`src/rtl/cache_ctrl_fsm.sv`:
```
// cache_ctrl_fsm: sequencing controller for a 2-way LRU data cache
// (32 sets x 2 ways x 4 words). It serves CPU loads and stores. On a miss it
// writes back a dirty LRU victim line and refills the line word by word from
// memory. It then replays the held request, which hits.
module cache_ctrl_fsm #(
    parameter int ADDR_BITS           = 32,
    parameter int TAG_BITS            = 23,
    parameter int SET_INDEX_WIDTH     = 5,
    parameter int ELEMENT_WORDS_WIDTH = 2
) (
    input  logic                 clk,
    input  logic                 rst,
    input  logic                 en_r,
    input  logic                 en_w,
    input  logic [2:0]           u_b_h_w,
    input  logic [ADDR_BITS-1:0] addr_rw,
    input  logic [31:0]          data_w,
    output logic [31:0]          data_r,
    output logic                 ack,
    output logic                 stall,
    output logic [ADDR_BITS-1:0] cache_addr,
    output logic                 cache_load,
    output logic                 cache_edit,
    output logic                 cache_store,
    output logic                 cache_invalid,
    output logic [2:0]           cache_u_b_h_w,
    output logic [31:0]          cache_din,
    input  logic                 cache_hit,
    input  logic                 cache_valid,
    input  logic                 cache_dirty,
    input  logic [TAG_BITS-1:0]  cache_tag,
    input  logic [31:0]          cache_dout,
    output logic                 mem_cs_o,
    output logic                 mem_we_o,
    output logic [ADDR_BITS-1:0] mem_addr_o,
    output logic [31:0]          mem_data_o,
    input  logic [31:0]          mem_data_i,
    input  logic                 mem_ack_i
);

    localparam int IDX_LO = 2 + ELEMENT_WORDS_WIDTH;
    localparam int TAG_LO = IDX_LO + SET_INDEX_WIDTH;

    typedef enum logic [2:0] {
        S_IDLE,
        S_CHECK,
        S_BACK_RD,
        S_BACK_WR,
        S_FILL
    } state_t;

    state_t                         state, state_nxt;
    logic [ELEMENT_WORDS_WIDTH-1:0] word_cnt, word_cnt_nxt;
    logic [TAG_BITS-1:0]            victim_tag, victim_tag_nxt;
    logic [ADDR_BITS-1:0]           victim_addr;
    logic [ADDR_BITS-1:0]           fill_addr;
    logic                           last_word;
    logic                           is_read;

    assign victim_addr = {victim_tag, addr_rw[TAG_LO-1:IDX_LO], word_cnt, 2'b00};
    assign fill_addr   = {addr_rw[ADDR_BITS-1:IDX_LO], word_cnt, 2'b00};
    assign last_word   = &word_cnt;
    // Both enables high counts as a write.
    assign is_read     = en_r & ~en_w;

    // State, word counter and captured victim tag; reset abandons any transfer
    always_ff @(posedge clk or negedge rst) begin
        if (!rst) begin
            state      <= S_IDLE;
            word_cnt   <= '0;
            victim_tag <= '0;
        end else begin
            state      <= state_nxt;
            word_cnt   <= word_cnt_nxt;
            victim_tag <= victim_tag_nxt;
        end
    end

    // Next-state and output decode; every output is forced to 0 while reset is held
    always_comb begin
        state_nxt      = state;
        word_cnt_nxt   = word_cnt;
        victim_tag_nxt = victim_tag;
        data_r         = '0;
        ack            = 1'b0;
        cache_addr     = '0;
        cache_load     = 1'b0;
        cache_edit     = 1'b0;
        cache_store    = 1'b0;
        cache_invalid  = 1'b0;
        cache_u_b_h_w  = '0;
        cache_din      = '0;
        mem_cs_o       = 1'b0;
        mem_we_o       = 1'b0;
        mem_addr_o     = '0;
        mem_data_o     = '0;
        if (rst) begin
            cache_u_b_h_w = u_b_h_w;
            unique case (state)
                S_IDLE: begin
                    cache_addr = addr_rw;
                    cache_load = is_read;
                    cache_edit = en_w;
                    cache_din  = data_w;
                    if (en_r | en_w) state_nxt = S_CHECK;
                end
                S_CHECK: begin
                    cache_addr = addr_rw;
                    if (cache_hit) begin
                        ack       = 1'b1;
                        data_r    = is_read ? cache_dout : '0;
                        state_nxt = S_IDLE;
                    end else if (cache_valid & cache_dirty) begin
                        victim_tag_nxt = cache_tag;
                        word_cnt_nxt   = '0;
                        state_nxt      = S_BACK_RD;
                    end else begin
                        word_cnt_nxt = '0;
                        state_nxt    = S_FILL;
                    end
                end
                S_BACK_RD: begin
                    // Plain read of the victim word without an LRU update; its
                    // data appears on cache_dout during S_BACK_WR.
                    cache_addr = victim_addr;
                    state_nxt  = S_BACK_WR;
                end
                S_BACK_WR: begin
                    cache_addr = victim_addr;
                    mem_cs_o   = 1'b1;
                    mem_we_o   = 1'b1;
                    mem_addr_o = victim_addr;
                    mem_data_o = cache_dout;
                    if (mem_ack_i) begin
                        word_cnt_nxt = word_cnt + 1'b1;
                        state_nxt    = last_word ? S_FILL : S_BACK_RD;
                    end
                end
                S_FILL: begin
                    mem_cs_o   = 1'b1;
                    mem_addr_o = fill_addr;
                    cache_addr = fill_addr;
                    if (mem_ack_i) begin
                        cache_store  = 1'b1;
                        cache_din    = mem_data_i;
                        word_cnt_nxt = word_cnt + 1'b1;
                        if (last_word) state_nxt = S_IDLE;
                    end
                end
                default: state_nxt = S_IDLE;
            endcase
        end
        stall = rst & (en_r | en_w) & ~ack;
    end

endmodule

```
`config.mk`:
```
export PLATFORM = ihp-sg13g2
export DESIGN_NAME = cache_ctrl_fsm
export DESIGN_NICKNAME = d
export VERILOG_FILES = /design/src/rtl/cache_ctrl_fsm.sv
export SDC_FILE = /design/constraint.sdc
export NUM_CORES = 1
export LEC_CHECK = 0
export ABC_AREA = 1
export BUFFER_PORTS_ARGS = -buffer_cell sg13g2_buf_4
export CAP_MARGIN = 5
export CELL_PAD_IN_SITES_DETAIL_PLACEMENT = 1
export CELL_PAD_IN_SITES_GLOBAL_PLACEMENT = 1
export CORE_MARGIN = 20
export CORE_UTILIZATION = 25
export DETAILED_ROUTE_END_ITERATION = 10
export GPL_TIMING_DRIVEN = 0
export HOLD_SLACK_MARGIN = 0.1
export PLACE_DENSITY = 0.91
export SETUP_SLACK_MARGIN = 0.02
export SLEW_MARGIN = 20
export SYNTH_ARGS = -nofsm -noshare
export SYNTH_HDL_FRONTEND = slang
export SYNTH_SLANG_ARGS = --single-unit
```
`constraint.sdc`:
```
create_clock -name clk -period 1.4 [get_ports clk]
set_clock_uncertainty 0.2 [all_clocks]
set_input_delay 0 -clock clk [delete_from_list [all_inputs] [get_ports clk]]
set_output_delay 0 -clock clk [all_outputs]
set_load 0.005 [all_outputs]
```
==> impl_metrics.ini, run 1 <==
[timing]
worst_slack_ns = -0.162
slew_viol_final = 0
fmax_ghz = 0.640
relSlewSlack_pct = 89.5
rsz0062_at_grt = yes
whs_ns = 0.120
fin_crit_sh_pct = 112
setup_viol = 130
hold_viol = 0
worstMarginPinSlew_ns = 0.262
drv_fanout = 0
finalCriticalPeriod_ns = 1.56

[floorplan]
start_util_pct = 25.6
placeableCoreArea_um2 = 21000
taps = 0
ios = 333
die_area_um2 = 34800
dieHeight_um = 187
row_count = 38
die_x_um = 187

[clock_network]
cts.sinks = 28
clockBufferDepth = 2
htreeDepth = 2
root_buffer = buf_8
cts_buffers = 5
cts_tree = done
clock_latency_ns = 0.15
clk_pin_slew_ns = 0.04

[power_and_ir_drop]
seq_power_share_pct = 26.7
p_int_mw = 4.31
p_clk_share_pct = 7.3
vdd_ir_drop_max_uv = 8170
switching_power_mw = 2.52
p_per_area_nw_per_um2 = 431
p_comb_share_pct = 65.9
p_sw_share_pct = 36.9
leakage_nw = 396

[logic_synthesis]
syn_inst = 542
syn-cell-area_um2 = 5380
synth_commonest_cells = 122 x inv_1, 113 x nand2_1, 80 x o21ai_1
yosysTopAreaCell = dfrbpq_1
yosys-top-cells-area = dfrbpq_1 26%, nand2_1 15%, o21ai_1 13%, inv_1 12%, nor2_1 9.4%
synth_warnings = 1
ys_seq_elements = 28
post-synth-top-count-cell = inv_1
ys_seq_area_share_pct = 25.5
ys.flop_type = dfrbpq_1
synth_cell_types = 24
syn_area_per_cell_um2 = 9.92
yosysTopAreaCellShare_pct = 25.5

[worst_setup_path]
critPathMaxFanout = 8
crit_arrival_ns = 1.36
crit_top_cell = nor2_2
cp_data_required_time_ns = 1.20
cp_slowest_cell = dfrbpq_2
critPathLaunch = state[1]
startpoint_type = flip-flop
path_cells = nor2_2, nand2_2, nor2_2, inv_2, nor2_2, buf_8, buf_16, buf_16, nand2_2, o21ai_1, buf_4
critical_path_buf_inv_count = 5
cpPeakStageDelay_ns = 0.23
rr_startpoint = state[1]
critPathTopFamily = buffers and inverters
worstSetupPathType = flip-flop to output port
cp-end-kind = output port

[final_layout]
final_util_pct = 75.3
area_delta_synth_final_pct = 195
diodes = 0
drive_above_1_share_pct = 51.3
final_area_um2 = 15800
nNetsFinal = 1293

[placement]
postPlaceCellArea_um2 = 10400
portBuffers = 329
dp_hpwl_mm = 24.6
gp_congestion = 0.588

[drt]
drc = 0
vias_per_cell = 6.22
vias = 7025
drt-initial-drc-count = 729
wl_per_cell_um = 43.2
finalWirelength_mm = 48.8
firstDrtPassIters = 4
drtAntennaViolNets = 0

[global_route]
grt_usage_pct = 15.2
grt_pass1_vias = 6235
grt_pass1_wl_mm = 56.7
overflow = 0
grt_antenna_before_repair = 0
grt_max_degree = 9

[hold_path]
hp-start = victim_tag[21]
hold_class = flip-flop to flip-flop

[status]
violations = setup timing
status = complete, but fails checks

[run]
maxCapViolations = 0
[per-layer routing]
metal | vias to the layer above | wire length [um] | GRT usage (%)
Metal1 | 2854 | - | -
Metal2 | 3617 | 26300 | 43.0
Metal3 | 548 | 17300 | 19.5
Metal4 | 6 | 5210 | 1.24
Metal5 | - | 35 | 0
[layout make-up]
type,count,area (um2)
Buffer,33,682
Tie cell,3,21.8
Fill cell,1363,5190
Multi-Input combinational cell,353,3570
Sequential cell,28,1380
Inverter,125,715
Timing Repair Buffer,582,9360
Clock buffer,5,118
[cell families (layout without fill, tap and decap cells)]
group / Yosys count / after routing / synth area share [%]
DFF: 28 / 28 / 25.5
other: 1 / 3 / 0.135
AOI/OAI and AO/OA: 105 / 105 / 18.2
and+or+nand+nor: 248 / 248 / 36.2
buffers and inverters: 160 / 745 / 19.9
[sequential cells by signal, indices dropped and copies added (netlist names)]
signal	flops
state	3
word_cnt	2
victim_tag	23
[path summary, 6_finish.rpt]
check,endpoint,slack (ns),depth (start not counted)
max,cache_din[24],-0.16,11
min,victim_tag[21],0.12,2
max reg2reg,victim_tag[20],-0.12,9
min reg2reg,victim_tag[21],0.12,2
max in group asynchronous,victim_tag[16],0.04,4
min in group asynchronous,state[0],0.43,2
[power groups by stage]
stage | Sequential [mW] | Combinational (mW) | Clock, mW
after floorplan | 1.71 | 1.04 | 0
after CTS | 1.76 | 3.37 | 0.492
after global placement | 1.75 | 2.38 | 0
after global routing | 1.85 | 4.70 | 0.531
final | 1.83 | 4.51 | 0.502
after detailed placement | 1.77 | 2.50 | 0
[cells in the final DEF (no fill, tap or decap)]
| master | instances |
|---|---|
| nor2_2 | 57 |
| tielo | 3 |
| buf_2 | 19 |
| buf_8 | 42 |
| buf_16 | 29 |
| inv_2 | 4 |
| nand4_1 | 1 |
| nor2b_2 | 2 |
| nand3_1 | 13 |
| inv_1 | 116 |
| dfrbpq_2 | 3 |
| dfrbpq_1 | 25 |
| nor3_1 | 1 |
| dlygate4sd3_1 | 160 |
| nor3_2 | 33 |
| a22oi_1 | 10 |
| nand2_1 | 70 |
| nor2_1 | 19 |
| nor2b_1 | 5 |
| a21oi_2 | 12 |
| buf_1 | 42 |
| buf_4 | 328 |
| nand2b_1 | 1 |
| and2_1 | 1 |
| inv_4 | 5 |
| a221oi_1 | 2 |
| nand2_2 | 45 |
| a21oi_1 | 1 |
| o21ai_1 | 80 |
[worst min-delay path, delay by kind of cell, from the launching register on]
kind	cells	cell delay, ns
simple gates	1	0.05
flops	1	0.20
compound gates	1	0.04
[timing repair]
action                                  4_1_cts  5_1_grt
setup buffers                                36       36
resized for setup                           147      182
endpoints found under the setup margin      185      191
cloned                                        0        0
hold endpoints to repair                    193        0
pin swaps                                    20       47
hold buffers                                161        0
[through the flow]
| stage | power, mW | setup WS [ns] | setup TNS [ns] | instances |
|---|---|---|---|---|
| after floorplan | 2.75 | 0.238 | 0 | 544 |
| after global placement | 4.13 | -0.132 | -5.72 | 873 |
| after detailed placement | 4.26 | -0.722 | -75.66 | 908 |
| after CTS | 5.62 | -0.0385 | -0.517 | 1107 |
| after global routing | 7.08 | -0.246 | -17.92 | 1129 |
| final | 6.83 | -0.162 | -9.09 | 1129 |
(Power assumes the default switching activity.)
==> inputs of run 2 (changes only) <==
--- a/config.mk
+++ b/config.mk
@@ -17,6 +17,7 @@
 export HOLD_SLACK_MARGIN = 0.1
 export PLACE_DENSITY = 0.91
 export SETUP_SLACK_MARGIN = 0.02
+export SKIP_LAST_GASP = 1
 export SLEW_MARGIN = 20
 export SYNTH_ARGS = -nofsm -noshare
 export SYNTH_HDL_FRONTEND = slang
==> run 2 against run 1 <==
The flow still finishes with violations (setup timing). Wire length is 2.4% higher. Register-to-register slack worse by 0.02 ns. Sequential share of layout area is 0.088 points higher. Via count is 3.8% higher. Fmax is 1.7% lower. Sequential cell count stayed put. Total power is 0.44% lower. Critical path depth is 1 lower. Largest power group unchanged. Highest routed layer unchanged.
==> impl_metrics.ini, run 2 (synthesis results as in run 1) <==
[status]
status = complete, but fails checks
violations = setup timing

[clock_network]
cts.sinks = 28
clk_pin_slew_ns = 0.04
cts_buffers = 5
clockBufferDepth = 2
clock_latency_ns = 0.15
htreeDepth = 2
root_buffer = buf_8
cts_tree = done

[final_layout]
final_util_pct = 74.5
diodes = 0
largest_register_ffs = 23
area_delta_synth_final_pct = 191
layout_commonest_cell = buf_4
top_regs = victim_tag x23, state x3, word_cnt x2
regMostFlops = victim_tag
final_cell_mix = 329 x buf_4, 160 x dlygate4sd3_1, 115 x inv_1
drive_above_1_share_pct = 50.8
nNetsFinal = 1298

[hold_path]
whs_endpoint = victim_tag[20]
holdPathStages = 2
hold_class = flip-flop to flip-flop
hp-start = victim_tag[20]

[global_route]
grt_antenna_before_repair = 0
overflow = 0
grt_usage_pct = 15.2
grt_pass1_wl_mm = 56.5
grt_max_degree = 9
grt_pass1_vias = 6199

[drt]
drc = 0
drt-initial-drc-count = 764
drtAntennaViolNets = 0
wl_metal3_mm = 17.4
finalWirelength_mm = 50.0
vias_per_cell = 6.43
wl_metal2_mm = 26.4
firstDrtPassIters = 4
vias = 7290
top_layer_used = Metal5
wl_per_cell_um = 44.1
metal4_length_mm = 6.11

[floorplan]
taps = 0
row_count = 38
die_area_um2 = 34800
placeableCoreArea_um2 = 21000
ios = 333
start_util_pct = 25.6
die_x_um = 187
dieHeight_um = 187

[timing]
relSlewSlack_pct = 88.9
worstMarginPinSlew_ns = 0.279
fmax_ghz = 0.630
worst_slack_ns = -0.188
hold_viol = 0
slew_viol_final = 0
setup_viol = 162
drv_fanout = 0
fin_crit_sh_pct = 113
rsz0062_at_grt = yes
finalCriticalPeriod_ns = 1.59

[worst_setup_path]
critPathTopFamily = buffers and inverters
cp_data_required_time_ns = 1.20
startpoint_type = flip-flop
critPathMaxFanout = 8
rrSetupSlack_ns = -0.14
crit_top_cell = nor2_2
reg2reg_depth = 9
worstSetupPathType = flip-flop to output port
cpPeakStageDelay_ns = 0.21
path_cells = nor2_2, nand2_2, nor2_2, buf_2, buf_1, nor2_2, buf_2, buf_8, o21ai_1, buf_4
cp_slowest_cell = dfrbpq_2
crit_arrival_ns = 1.39
rr_startpoint = state[2]
reg2reg_to = victim_tag[6]
cp-end-kind = output port
critical_path_buf_inv_count = 5

[placement]
portBuffers = 329
place_ws_ns = -0.722
dp_hpwl_mm = 24.6
gp_congestion = 0.588

[power_and_ir_drop]
leakage_nw = 403
p_per_area_nw_per_um2 = 434
vdd_ir_drop_max_uv = 7630
power.total_mw = 6.80

[run]
maxCapViolations = 0
[run 2: what timing repair did]
item,CTS,global route
pin swaps,20,42
setup endpoints to repair,185,198
hold buffers,161,0
gates resized for setup,138,181
hold endpoints to repair,193,0
setup buffers,36,41
[run 2: worst max path at each step]
stage,to,start,slack (ns),depth (start not counted)
6_report,cache_addr[18],state[0],-0.19,10
5_1_grt,cache_addr[18],state[0],-0.23,10
4_1_cts,cache_din[10],state[0],-0.05,12
3_5_place_dp,cache_din[20],rst,-0.72,14
3_3_place_gp,cache_din[10],rst,-0.13,10
2_1_floorplan,victim_tag[3],state[0],0.24,8
[run 2: where the power goes]
group	switching [mW]	internal, mW	total, mW
Clock	0.246	0.266	0.512
Combinational	2.07	2.38	4.45
Sequential	0.251	1.59	1.85
[run 2: through the flow]
step,TNS (ns),area (um2),hold WS [ns],cells
3_3_place_gp,-5.72,10200,-0.0248,873
5_1_grt,-21.73,15700,0.144,1134
4_1_cts,-0.626,14200,0.107,1107
3_5_place_dp,-75.66,10400,-0.0202,908
6_report,-13.04,15700,0.129,1134
2_1_floorplan,0,5390,-0.144,544
[run 2: worst min-delay path: stages, from the launching register on]
cell and delay, ns:
dfrbpq_1 0.18, inv_1 0.06, a21oi_2 0.06
[run 2: per-layer routing]
layer	GRT usage, %	up-vias
Metal5	0	-
Metal1	-	2874
Metal3	19.5	655
Metal4	1.60	11
Metal2	42.5	3750
[run 2: area by class of cell]
| class | count | area (um2) |
|---|---|---|
| multi-input cells | 353 | 3560 |
| tie cells | 3 | 21.8 |
| fillers | 1373 | 5370 |
| repair buffers | 586 | 9160 |
| inverters | 125 | 713 |
| flip-flops and latches | 28 | 1380 |
| plain buffers | 34 | 713 |
| clock buffers | 5 | 118 |
==> inputs of run 3 (changes only) <==
--- a/config.mk
+++ b/config.mk
@@ -8,14 +8,15 @@
 export ABC_AREA = 1
 export BUFFER_PORTS_ARGS = -buffer_cell sg13g2_buf_4
 export CAP_MARGIN = 5
-export CELL_PAD_IN_SITES_DETAIL_PLACEMENT = 1
-export CELL_PAD_IN_SITES_GLOBAL_PLACEMENT = 1
+export CELL_PAD_IN_SITES_DETAIL_PLACEMENT = 0
+export CELL_PAD_IN_SITES_GLOBAL_PLACEMENT = 2
 export CORE_MARGIN = 20
-export CORE_UTILIZATION = 25
+export CORE_UTILIZATION = 18
 export DETAILED_ROUTE_END_ITERATION = 10
 export GPL_TIMING_DRIVEN = 0
 export HOLD_SLACK_MARGIN = 0.1
-export PLACE_DENSITY = 0.91
+export PLACE_DENSITY = 0.9
+export REMOVE_ABC_BUFFERS = 1
 export SETUP_SLACK_MARGIN = 0.02
 export SKIP_LAST_GASP = 1
 export SLEW_MARGIN = 20
==> run 3 against run 2 <==
The flow still finishes with violations (setup timing). Register-to-register slack improved by 0.16 ns. Fmax increased by 11%. Final area decreased by 7.5%. Sequential power decreased by 4%. Clock-buffer cell count unchanged. Critical path depth increased by 2. Highest routed layer is now Metal4.
==> impl_metrics.ini, run 3 (synthesis results as in run 1) <==
[clock_network]
cts_tree = done
htreeDepth = 2
root_buffer = buf_8
clk_pin_slew_ns = 0.03
clockBufferDepth = 2
cts.sinks = 28
clock_latency_ns = 0.14
cts_buffers = 5

[floorplan]
dieHeight_um = 213
row_count = 45
ios = 333
taps = 0
die_area_um2 = 45300
die_x_um = 213
placeableCoreArea_um2 = 29300
start_util_pct = 18.3

[final_layout]
diodes = 0
final_cell_mix = 346 x buf_4, 164 x dlygate4sd3_1, 115 x inv_1
nNetsFinal = 1269
drive_above_1_share_pct = 43.3
area_delta_synth_final_pct = 170
largest_register_ffs = 23
top_regs = victim_tag x23, state x3, word_cnt x2
nFillCells = 1735
regMostFlops = victim_tag
layout_commonest_cell = buf_4
finalNonFillerCells = 1105

[status]
status = complete, but fails checks
violations = setup timing

[global_route]
grt_usage_pct = 9.18
top_usage_layer = Metal2
grt_use_metal3_pct = 13.5
grt_use_metal2_pct = 23.9
grt_antenna_before_repair = 0
grt_pass1_vias = 5614
grt_use_metal4_pct = 0.612
overflow = 0
grt_max_degree = 9
grt_pass1_wl_mm = 45.8

[run]
maxCapViolations = 0

[timing]
fmax_ghz = 0.696
rsz0062_at_grt = yes
worstMarginPinSlew_ns = 0.260
relSlewSlack_pct = 89.6
fin_crit_sh_pct = 103
slew_viol_final = 0
finalCriticalPeriod_ns = 1.44
setup_viol = 8
worst_slack_ns = -0.0371
hold_viol = 0
drv_fanout = 0

[worst_setup_path]
rr_startpoint = state[0]
path_cells = nor2_2, nand2_2, nor2_2, buf_8, inv_8, nor2_2, buf_8, buf_16, buf_16, nand2_2, o21ai_1, buf_4
cp_data_required_time_ns = 1.20
worstSetupPathType = flip-flop to output port
critPathTopFamily = buffers and inverters
cp_slowest_cell = dfrbpq_2
cp-end-kind = output port
rrSetupSlack_ns = 0.02
critical_path_buf_inv_count = 6
reg2reg_depth = 9
crit_top_cell = nor2_2
reg2reg_to = victim_tag[8]
critPathMaxFanout = 8
cpPeakStageDelay_ns = 0.21
startpoint_type = flip-flop
crit_arrival_ns = 1.24

[hold_path]
holdPathStages = 6
hold_class = primary input to flip-flop
whs_endpoint = state[2]
hp-start = cache_valid

[drt]
firstDrtPassIters = 4
wl_per_cell_um = 29.8
vias_per_cell = 5.00
drc = 0
drtAntennaViolNets = 0
finalWirelength_mm = 32.9
vias = 5524
drt-initial-drc-count = 236

[placement]
dp_hpwl_mm = 24.0
portBuffers = 329
gp_congestion = 0.612
place_ws_ns = -1.02
dp.cells = 894

[power_and_ir_drop]
vdd_ir_drop_max_uv = 8830
p_per_area_nw_per_um2 = 392
leakage_nw = 1110
[run 3: what timing repair did]
item	in CTS	in global routing
endpoints found under the setup margin	185	157
setup buffers	38	25
pin swaps	12	22
hold buffers	164	1
gates resized for setup	92	109
endpoints found under the hold margin	198	1
[run 3: worst reg2reg max path, delay by kind of cell, from the launching register on]
family | cells | stage delay [ns]
flip-flops | 1 | 0.22
AO/OA/AOI/OAI | 1 | 0.08
buffers and inverters | 6 | 0.53
AND/OR/NAND/NOR | 2 | 0.22
[run 3: layout make-up]
class | instances | area [um2] | area share (%)
sequential | 28 | 1380 | 9.50
multi-input combinational | 353 | 3220 | 22.2
inverter | 125 | 731 | 5.05
tie | 3 | 21.8 | 0.150
timing repair buffer | 591 | 9020 | 62.3
clock buffer | 5 | 118 | 0.814
[run 3: how the worst max path moves through the flow]
stage             start        endpoint  slack, ns  cells past startpoint
2_1_floorplan  state[0]  victim_tag[10]      -0.85                      4
3_3_place_gp   state[0]   victim_tag[5]      -1.84                      4
3_5_place_dp        rst    cache_din[1]      -1.02                     16
4_1_cts        state[0]   cache_din[24]      -0.05                     12
5_1_grt        state[0]   cache_din[17]      -0.12                     12
6_report       state[1]   cache_din[17]      -0.04                     12
[run 3: power breakdown]
part	total (mW)	internal (mW)	switching [mW]
Combinational	3.42	1.97	1.45
Sequential	1.78	1.60	0.185
Clock	0.482	0.265	0.216
[run 3: routing by layer]
layer   vias to the layer above  wire [um]
Metal1                     2806          -
Metal2                     2591      18300
Metal3                      127      13600
Metal4                        0       1010
Metal5                        -          0
[run 3: through the flow]
| stage | hold WS [ns] | util, % | TNS [ns] | area [um2] | power (mW) |
|---|---|---|---|---|---|
| global route | 0.121 | 49.4 | -3.95 | 14500 | 6.03 |
| floorplan | -0.148 | - | -18.93 | 5010 | 2.62 |
| detailed placement | -0.0243 | 34.8 | -78.40 | 10200 | 4.16 |
| CTS | 0.102 | 46.4 | -0.910 | 13600 | 5.25 |
| global placement | -0.0260 | 33.4 | -117.78 | 9780 | 4.06 |
| finish | 0.0806 | 49.4 | -0.0997 | 14500 | 5.68 |
